[src/rtl/cmp_pkg.sv]
// Shared definitions for the serial magnitude comparator.
//   state_t : controller states (IDLE, COMPARE, DONE)
//   RES_*   : 3-bit result encoding, ordered {eq, lt, gt}
package cmp_pkg;

  typedef enum logic [1:0] {
    IDLE    = 2'd0,
    COMPARE = 2'd1,
    DONE    = 2'd2
  } state_t;

  localparam logic [2:0] RES_NONE = 3'b000;
  localparam logic [2:0] RES_EQ   = 3'b100;
  localparam logic [2:0] RES_LT   = 3'b010;
  localparam logic [2:0] RES_GT   = 3'b001;

endpackage

[src/rtl/cmp_digit.sv]
// Combinational unsigned compare of one DIGIT-bit slice.
//   a, b : digit operands
//   gt   : a > b
//   lt   : a < b   (neither set means the digits are equal)
module cmp_digit #(
  parameter int DIGIT = 1
) (
  input  logic [DIGIT-1:0] a,
  input  logic [DIGIT-1:0] b,
  output logic             gt,
  output logic             lt
);

  assign gt = (a > b);
  assign lt = (a < b);

endmodule

[src/rtl/serial_magnitude_comparator.sv]
// Serial magnitude comparator: compares two WIDTH-bit operands DIGIT bits
// per cycle, MSB digit first, stopping at the first differing digit.
//   clk, rst          : rising-edge clock, asynchronous active-high reset
//   start             : request; accepted in IDLE or DONE, ignored in COMPARE
//   A, B, is_signed   : operands and mode, captured on accept
//   busy              : high while in COMPARE
//   done              : one-cycle pulse (the DONE state) after flags update
//   A_eq_B/lt/gt      : registered result, held until the next completion
//   o_dbg_state       : current controller state (state_t encoding)
//
// Handshake: start is a request that is accepted on any rising edge where
// busy=0; there is no back-pressure on the result, done is a pulse and the
// flags stay valid until the next done.
module serial_magnitude_comparator
  import cmp_pkg::*;
#(
  parameter int WIDTH     = 8,
  parameter int DIGIT     = 1,
  parameter int SIGNED_EN = 1
) (
  input  logic             clk,
  input  logic             rst,
  input  logic             start,
  input  logic [WIDTH-1:0] A,
  input  logic [WIDTH-1:0] B,
  input  logic             is_signed,
  output logic             busy,
  output logic             done,
  output logic             A_eq_B,
  output logic             A_lt_B,
  output logic             A_gt_B,
  output logic [1:0]       o_dbg_state
);

  localparam int NDIG = WIDTH / DIGIT;
  localparam int IW   = (NDIG > 1) ? $clog2(NDIG) : 1;
  localparam int SW   = $clog2(WIDTH) + 1;
  localparam logic [IW-1:0]    LAST_IDX = IW'(NDIG - 1);
  localparam logic [WIDTH-1:0] MSB_MASK = WIDTH'(1) << (WIDTH - 1);

  state_t           r_state;
  state_t           w_next;
  logic [WIDTH-1:0] r_a;
  logic [WIDTH-1:0] r_b;
  logic [IW-1:0]    r_idx;
  logic [2:0]       r_flags;

  logic             w_accept;
  logic             w_sign;
  logic [WIDTH-1:0] w_mask;
  logic [SW-1:0]    w_rshift;
  logic [DIGIT-1:0] w_da;
  logic [DIGIT-1:0] w_db;
  logic             w_gt;
  logic             w_lt;
  logic             w_last;
  logic             w_finish;
  logic [2:0]       w_result;

  assign w_accept = start && (r_state != COMPARE);

  // Flipping the sign bit maps two's-complement order onto unsigned order,
  // so the digit compare itself never needs to know about signedness.
  assign w_sign = is_signed && (SIGNED_EN != 0);
  assign w_mask = w_sign ? MSB_MASK : '0;

  // Right-shift the current digit down to bit 0; digit 0 is the MSB digit.
  assign w_rshift = SW'(WIDTH - DIGIT) - (SW'(r_idx) * SW'(DIGIT));
  assign w_da     = DIGIT'(r_a >> w_rshift);
  assign w_db     = DIGIT'(r_b >> w_rshift);

  cmp_digit #(.DIGIT(DIGIT)) u_digit (
    .a  (w_da),
    .b  (w_db),
    .gt (w_gt),
    .lt (w_lt)
  );

  assign w_last   = (r_idx == LAST_IDX);
  assign w_finish = w_gt || w_lt || w_last;
  assign w_result = w_gt ? RES_GT : (w_lt ? RES_LT : RES_EQ);

  // State register
  always_ff @(posedge clk or posedge rst) begin
    if (rst) begin
      r_state <= IDLE;
    end else begin
      r_state <= w_next;
    end
  end

  // Next-state logic
  always_comb begin
    w_next = r_state;
    case (r_state)
      IDLE:    if (start) w_next = COMPARE;
      COMPARE: if (w_finish) w_next = DONE;
      DONE:    w_next = start ? COMPARE : IDLE;
      default: w_next = IDLE;
    endcase
  end

  // Output logic
  always_comb begin
    busy        = 1'b0;
    done        = 1'b0;
    o_dbg_state = r_state;
    case (r_state)
      COMPARE: busy = 1'b1;
      DONE:    done = 1'b1;
      default: ;
    endcase
  end

  // Operand capture, digit index and result flags
  always_ff @(posedge clk or posedge rst) begin
    if (rst) begin
      r_a     <= '0;
      r_b     <= '0;
      r_idx   <= '0;
      r_flags <= RES_NONE;
    end else if (w_accept) begin
      r_a   <= A ^ w_mask;
      r_b   <= B ^ w_mask;
      r_idx <= '0;
    end else if (r_state == COMPARE) begin
      if (w_finish) begin
        r_flags <= w_result;
      end else begin
        r_idx <= r_idx + IW'(1);
      end
    end
  end

  assign {A_eq_B, A_lt_B, A_gt_B} = r_flags;

endmodule

[config.mk]
export PLATFORM = asap7
export DESIGN_NAME = serial_magnitude_comparator
export DESIGN_NICKNAME = d
export VERILOG_FILES = /design/src/rtl/cmp_pkg.sv /design/src/rtl/cmp_digit.sv /design/src/rtl/serial_magnitude_comparator.sv
export SDC_FILE = /design/constraint.sdc
export NUM_CORES = 1
export LEC_CHECK = 0
export ABC_AREA = 1
export BUFFER_PORTS_ARGS = -buffer_cell BUFx3_ASAP7_75t_R
export CAP_MARGIN = 10
export CORE_MARGIN = 0.75
export CORE_UTILIZATION = 50
export CORNER = BC
export CTS_CLUSTER_SIZE = 24
export DETAILED_ROUTE_END_ITERATION = 10
export PLACE_DENSITY = 0.73
export RECOVER_POWER = 25
export SYNTH_ARGS = -nofsm -noshare
export SYNTH_HDL_FRONTEND = slang
export SYNTH_SLANG_ARGS = --single-unit
export TNS_END_PERCENT = 20
[constraint.sdc]
# times in ps, capacitances in fF
create_clock -name clk -period 260 [get_ports clk]
set_clock_uncertainty 10 [all_clocks]
set_input_delay 39 -clock clk [delete_from_list [all_inputs] [get_ports clk]]
set_output_delay 39 -clock clk [all_outputs]
set_load 0.5 [all_outputs]
==> flow_metrics.py, run 1 <==
metrics = {
    "outcome": {
        "status": "finished, final reports clean",
    },
    "global_routing": {
        "grt_util_all_layers": 0.0757,
        "grt_pass1_vias": 1614,
        "gr-total-overflow": 0,
        "grt_max_degree": 35,
        "grt_pass1_wl_um": 658,
    },
    "timing": {
        "finalHoldViolCount": 0,
        "slew_violations": 0,
        "fin_crit_sh": 0.877,
        "holdWs_ps": 10.6,
        "slew_headroom": 0.540,
        "worst_pin_slew_ps": 147,
        "report.final.setup_viol": 0,
        "max_freq_mhz": 4380,
        "rsz0062_at_grt": "no",
        "tns_ps": 0,
        "layout_setup_ws_ps": 31.9,
        "min_period_ps": 228,
    },
    "logic_synthesis": {
        "synth_area_leaders": "DFFASRHQNx1 39%, NOR2x1 15%, OAI21x1 9.0%",
        "yosys.area.top_type": "DFFASRHQNx1",
        "syn_area_sq_um": 23.3,
        "yosys_warnings": 1,
        "synth_cell_types": 22,
        "yosys_register_bits": 24,
        "yosysSeqAreaShare": 0.390,
        "syn_area_per_cell_sq_um": 0.130,
        "netlist.area_leader.share": 0.390,
        "synth-async-reset-ratio": 1.00,
        "synthFlopType": "DFFASRHQNx1",
        "syn-instance-count": 179,
    },
    "floorplanning": {
        "die-area_sq_um": 69.4,
        "core_sq_um": 45.9,
        "rows": 25,
        "start_util": 0.508,
        "num_io_pins": 27,
        "fp.dieW_um": 8.33,
        "fp.dieH_um": 8.33,
    },
    "power": {
        "ir_drop_mv": 4.84,
        "p_leak_uw": 0.0134,
        "p_sw_frac": 0.488,
        "power.internal_uw": 468,
        "combPwrFrac": 0.604,
        "seqPwrFrac": 0.326,
        "cellPowerDensity_mw_per_mm2": 31700,
        "power.switching_uw": 445,
        "power.share.clock": 0.070,
    },
    "flow_run": {
        "drv_cap": 0,
    },
    "setup_path": {
        "critPathMaxStageDelay_ps": 54,
        "cp.depth": 10,
        "ff2ff_path_depth": 10,
        "crit_chain": "BUFx3 > NOR2x1 > INVx1 > AOI21x1 > OAI21x1 > NAND2x1 > NAND2x1 > AOI21x1 > AND2x2 > NOR2x2",
        "cpMaxStageDelayCell": "DFFASRHQNx1",
        "critPathMaxFanout": 11,
        "cp_top_family": "simple AND/OR/NAND/NOR gates",
        "cp.arrival_ps": 246,
        "setup.worst_path.class": "reg -> reg",
        "crit_buf_inv": 2,
        "cp-start-kind": "flip-flop",
        "startpoint": "r_idx[0]",
        "worstReg2RegStart": "r_idx[0]",
        "required_ps": 278,
        "cp-end-kind": "flip-flop",
    },
    "placement": {
        "globalplace.congestion": 0.525,
        "place_ws_ps": 36.2,
        "port_buffers": 26,
        "dp_hpwl_um": 281,
    },
    "finish": {
        "n_antenna_cell": 0,
        "utilization": 0.628,
        "final_common_cell": "NOR2x1",
        "nets": 264,
        "drive_gt1_frac": 0.263,
        "syn_to_final_growth_pct": 23.5,
        "final_cell_mix": "41 x NOR2x1, 28 x BUFx3, 25 x INVx1, 24 x DFFASRHQNx1, 24 x TIEHIx1",
    },
    "drt": {
        "dr.first_iter.drc_count": 16,
        "drc_errors": 0,
        "wirelength_um": 376,
        "vias_per_cell": 5.48,
        "antenna_left": 0,
        "routedWlPerCell_um": 1.28,
        "vias": 1605,
        "first_pass_iters": 2,
    },
    "min_path": {
        "holdCritStartpoint": "B[0]",
        "min_path_cells": 3,
        "hp-class": "in -> reg",
    },
    "clock_tree": {
        "cts.clk_slew.worst_paths_ps": 34,
        "clock_latency_ps": 38,
        "clockBufferDepth": 2,
        "cts-resized-gates": 0,
        "numCtsBuffers": 3,
        "clock-sinks": 24,
        "cts-root-buf": "BUFx2",
        "cts_tree": "done",
        "htree_levels": 1,
    },
}
[synthesized netlist by cell type, types with 2 or more instances]
master       instances
AND2x2               3
AOI21x1             14
NOR2x2               5
AO21x1              16
OAI21x1             18
NAND2x1             11
BUFx2                3
INVx2                3
NOR2x1              41
INVx1               25
XOR2x2               2
BUFx12f              2
BUFx3                2
AND3x1               3
DFFASRHQNx1         24
[metal layers]
metal,up-vias,wire (um),share of wire,global-route usage
M1,662,-,-,-
M2,857,147,0.39,0.161
M3,64,197,0.52,0.164
M4,22,16,0.043,0.0152
M5,0,14,0.037,0.0255
M6,0,0,0,0
M7,-,0,0,0
[power groups by stage]
stage	Clock, uW	Sequential [uW]	Combinational, uW
floorplan	0	293	510
global placement	0	302	546
detailed placement	0	303	549
CTS	64.5	299	555
global route	68.7	304	583
finish	64.2	298	552
[state kept, by name (all words and copies together), names as in the netlist]
name and flops:
r_flags 3, r_a 8, r_idx 3, r_b 8
o_dbg_state 2
[worst register-to-register path, stage by stage, from the launching register on]
cell and delay [ps]:
DFFASRHQNx1 54, BUFx3 27, NOR2x1 20, INVx1 11, AOI21x1 9, OAI21x1 11, NAND2x1 10, NAND2x1 16
AOI21x1 20, AND2x2 24, NOR2x2 7
[path summary, 6_finish.rpt]
path / end / slack (ps)
max: r_idx[0] / 32
min: r_b[0] / 11
max reg2reg: r_idx[0] / 32
min reg2reg: r_flags[0] / 29
max in group asynchronous: r_idx[2] / 192
min in group asynchronous: r_a[4] / 23
[logic make-up (layout without fill, tap and decap cells)]
| family | Yosys count | count (layout) | synth area share |
|---|---|---|---|
| xor gates and xnor gates | 2 | 2 | 0.0137 |
| other | 1 | 24 | 0.00187 |
| and+or+nand+nor | 66 | 66 | 0.264 |
| AOI/OAI and AO/OA | 50 | 50 | 0.232 |
| buffers and inverters | 36 | 77 | 0.0987 |
| DFF | 24 | 24 | 0.390 |
[metrics by stage]
| step | instances | total power [uW] | area (sq um) |
|---|---|---|---|
| after detailed placement | 274 | 852 | 27.5 |
| after floorplan | 202 | 803 | 24.3 |
| after CTS | 292 | 918 | 28.8 |
| after global placement | 274 | 848 | 27.5 |
| final | 293 | 913 | 28.8 |
| after global routing | 293 | 956 | 28.8 |
[layout make-up]
type / count / area [sq um]
timing repair buffer: 45 / 3.76
clock buffer: 3 / 0.219
tap: 50 / 1.46
multi-input combinational: 118 / 11.9
fill: 261 / 17.1
sequential: 24 / 9.10
clock inverter: 1 / 0.0729
inverter: 28 / 1.27
tie: 24 / 1.05
[timing repair]
action,4_1_cts,5_1_grt
setup buffers,0,0
hold endpoints to repair,14,1
hold buffers,14,1
setup endpoints to repair,0,0
No activity file was read; power rests on OpenSTA's default activity.
==> inputs of run 2 (changes only) <==
CORE_UTILIZATION = 55   (was 50)
PLACE_DENSITY = not set   (was 0.73)
PLACE_DENSITY_LB_ADDON = 0.05   (was not set)
==> run 2 against run 1 <==
Non-clock buffer count down 1; cell count decreased by 1.7%; critical path depth unchanged; global-route usage up 0.15 points; die area down 7.5%; fmax is 3.5% lower; hold slack worse by 8.7 ps; wire length is 0.27% higher; flip-flop and latch count unchanged.
==> flow_metrics.py, run 2 (same netlist as run 1, synthesis figures left out) <==
metrics = {
    "drt": {
        "first_pass_iters": 2,
        "routedWlPerCell_um": 1.31,
        "dr.first_iter.drc_count": 9,
        "vias_per_cell": 5.61,
        "drc_errors": 0,
        "vias": 1617,
        "antenna_left": 0,
        "wirelength_um": 377,
    },
    "clock_tree": {
        "cts-root-buf": "BUFx2",
        "numCtsBuffers": 3,
        "clock-sinks": 24,
        "cts_tree": "done",
        "clock_latency_ps": 36,
        "cts.clk_slew.worst_paths_ps": 30,
        "clockBufferDepth": 2,
        "htree_levels": 1,
        "postCtsSetupBuffers": 0,
    },
    "min_path": {
        "hp-class": "in -> reg",
        "holdCritStartpoint": "start",
    },
    "timing": {
        "holdWs_ps": 1.87,
        "finalHoldViolCount": 0,
        "slew_violations": 0,
        "tns_ps": 0,
        "rsz0062_at_grt": "no",
        "slew_headroom": 0.558,
        "fin_crit_sh": 0.909,
        "min_period_ps": 236,
        "worst_pin_slew_ps": 142,
        "max_freq_mhz": 4230,
        "report.final.setup_viol": 0,
        "layout_setup_ws_ps": 23.7,
    },
    "setup_path": {
        "r2r_slack_ps": 24,
        "cp_top_family": "simple AND/OR/NAND/NOR gates",
        "crit_buf_inv": 2,
        "cp-start-kind": "flip-flop",
        "cp-end-kind": "flip-flop",
        "setup.worst_path.class": "reg -> reg",
        "cp.arrival_ps": 253,
        "startpoint": "r_idx[0]",
        "crit_chain": "BUFx3 > NOR2x1 > INVx1 > AOI21x1 > OAI21x1 > NAND2x1 > NAND2x1 > AOI21x1 > AND2x2 > NOR2x2",
        "critPathMaxFanout": 14,
        "critPathMaxStageDelay_ps": 53,
        "worstReg2RegStart": "r_idx[0]",
        "cpMaxStageDelayCell": "DFFASRHQNx1",
        "required_ps": 276,
    },
    "finish": {
        "syn_to_final_growth_pct": 22.9,
        "largestRegisters": "r_a x8, r_b x8",
        "finalNonFillerCells": 288,
        "nets": 263,
        "final_common_cell": "NOR2x1",
        "final_cell_mix": "41 x NOR2x1, 29 x BUFx3, 25 x INVx1, 24 x DFFASRHQNx1, 24 x TIEHIx1",
        "n_antenna_cell": 0,
        "drive_gt1_frac": 0.260,
        "fillers": 219,
    },
    "global_routing": {
        "grt_util_all_layers": 0.0772,
        "grt_pass1_vias": 1668,
        "grt_max_degree": 35,
        "grt_pass1_wl_um": 652,
        "gr-total-overflow": 0,
    },
    "floorplanning": {
        "num_io_pins": 27,
        "rows": 23,
        "start_util": 0.580,
        "fp.dieH_um": 8.01,
        "core_sq_um": 40.2,
        "fp.dieW_um": 8.01,
        "die-area_sq_um": 64.2,
    },
    "outcome": {
        "status": "finished, final reports clean",
    },
    "placement": {
        "globalplace.congestion": 0.503,
        "place_ws_ps": 29.0,
        "dp_hpwl_um": 302,
        "dp.cells": 270,
        "port_buffers": 26,
    },
    "power": {
        "p_leak_uw": 0.0134,
        "ir_drop_mv": 7.92,
        "cellPowerDensity_mw_per_mm2": 32300,
    },
    "flow_run": {
        "drv_cap": 0,
    },
}
run 2: worst paths after layout:
| kind | endpoint | depth (start not counted) |
|---|---|---|
| max in group asynchronous | r_b[6] | 2 |
| max reg2reg | r_idx[0] | 10 |
| min in group asynchronous | r_a[7] | 2 |
| min reg2reg | r_flags[0] | 1 |
| max | r_idx[0] | 10 |
| min | o_dbg_state[0] | 3 |
run 2: where the power goes:
| group | internal [uW] | switching [uW] |
|---|---|---|
| registers | 227 | 71.1 |
| logic | 221 | 331 |
| clock network | 33.2 | 42.5 |
| total | 481 | 445 |
run 2: what timing repair did:
action / in CTS / in global routing
endpoints found under the hold margin: 0 / 14
resized for setup: 0 / 0
hold buffers: 0 / 14
run 2: layer usage:
layer / track usage / routed length (um) / up-vias
M1: - / - / 660
M2: 0.151 / 128 / 859
M3: 0.171 / 201 / 77
M4: 0.0157 / 27 / 21
M5: 0.0364 / 19 / 0
M6: 0 / 0 / 0
M7: 0 / 0 / -
run 2: through the flow:
| step | util | power [uW] | instance area, sq um |
|---|---|---|---|
| 6_report | 0.713 | 926 | 28.7 |
| 3_5_place_dp | 0.678 | 853 | 27.3 |
| 3_3_place_gp | 0.678 | 841 | 27.3 |
| 4_1_cts | 0.688 | 926 | 27.7 |
| 5_1_grt | 0.713 | 967 | 28.7 |
| 2_1_floorplan | - | 803 | 24.3 |
run 2: area by class of cell:
type / count / area [sq um] / share of cell area
multi-input combinational: 118 / 11.9 / 0.415
sequential: 24 / 9.10 / 0.317
timing repair buffer: 44 / 3.63 / 0.127
inverter: 28 / 1.27 / 0.0442
clock buffer: 4 / 0.394 / 0.0137
tap: 46 / 1.34 / 0.0468
tie: 24 / 1.05 / 0.0366
run 2: tightest hold or removal path: stages:
cell and delay (ps):
BUFx3 10, INVx1 8, OAI22x1 7
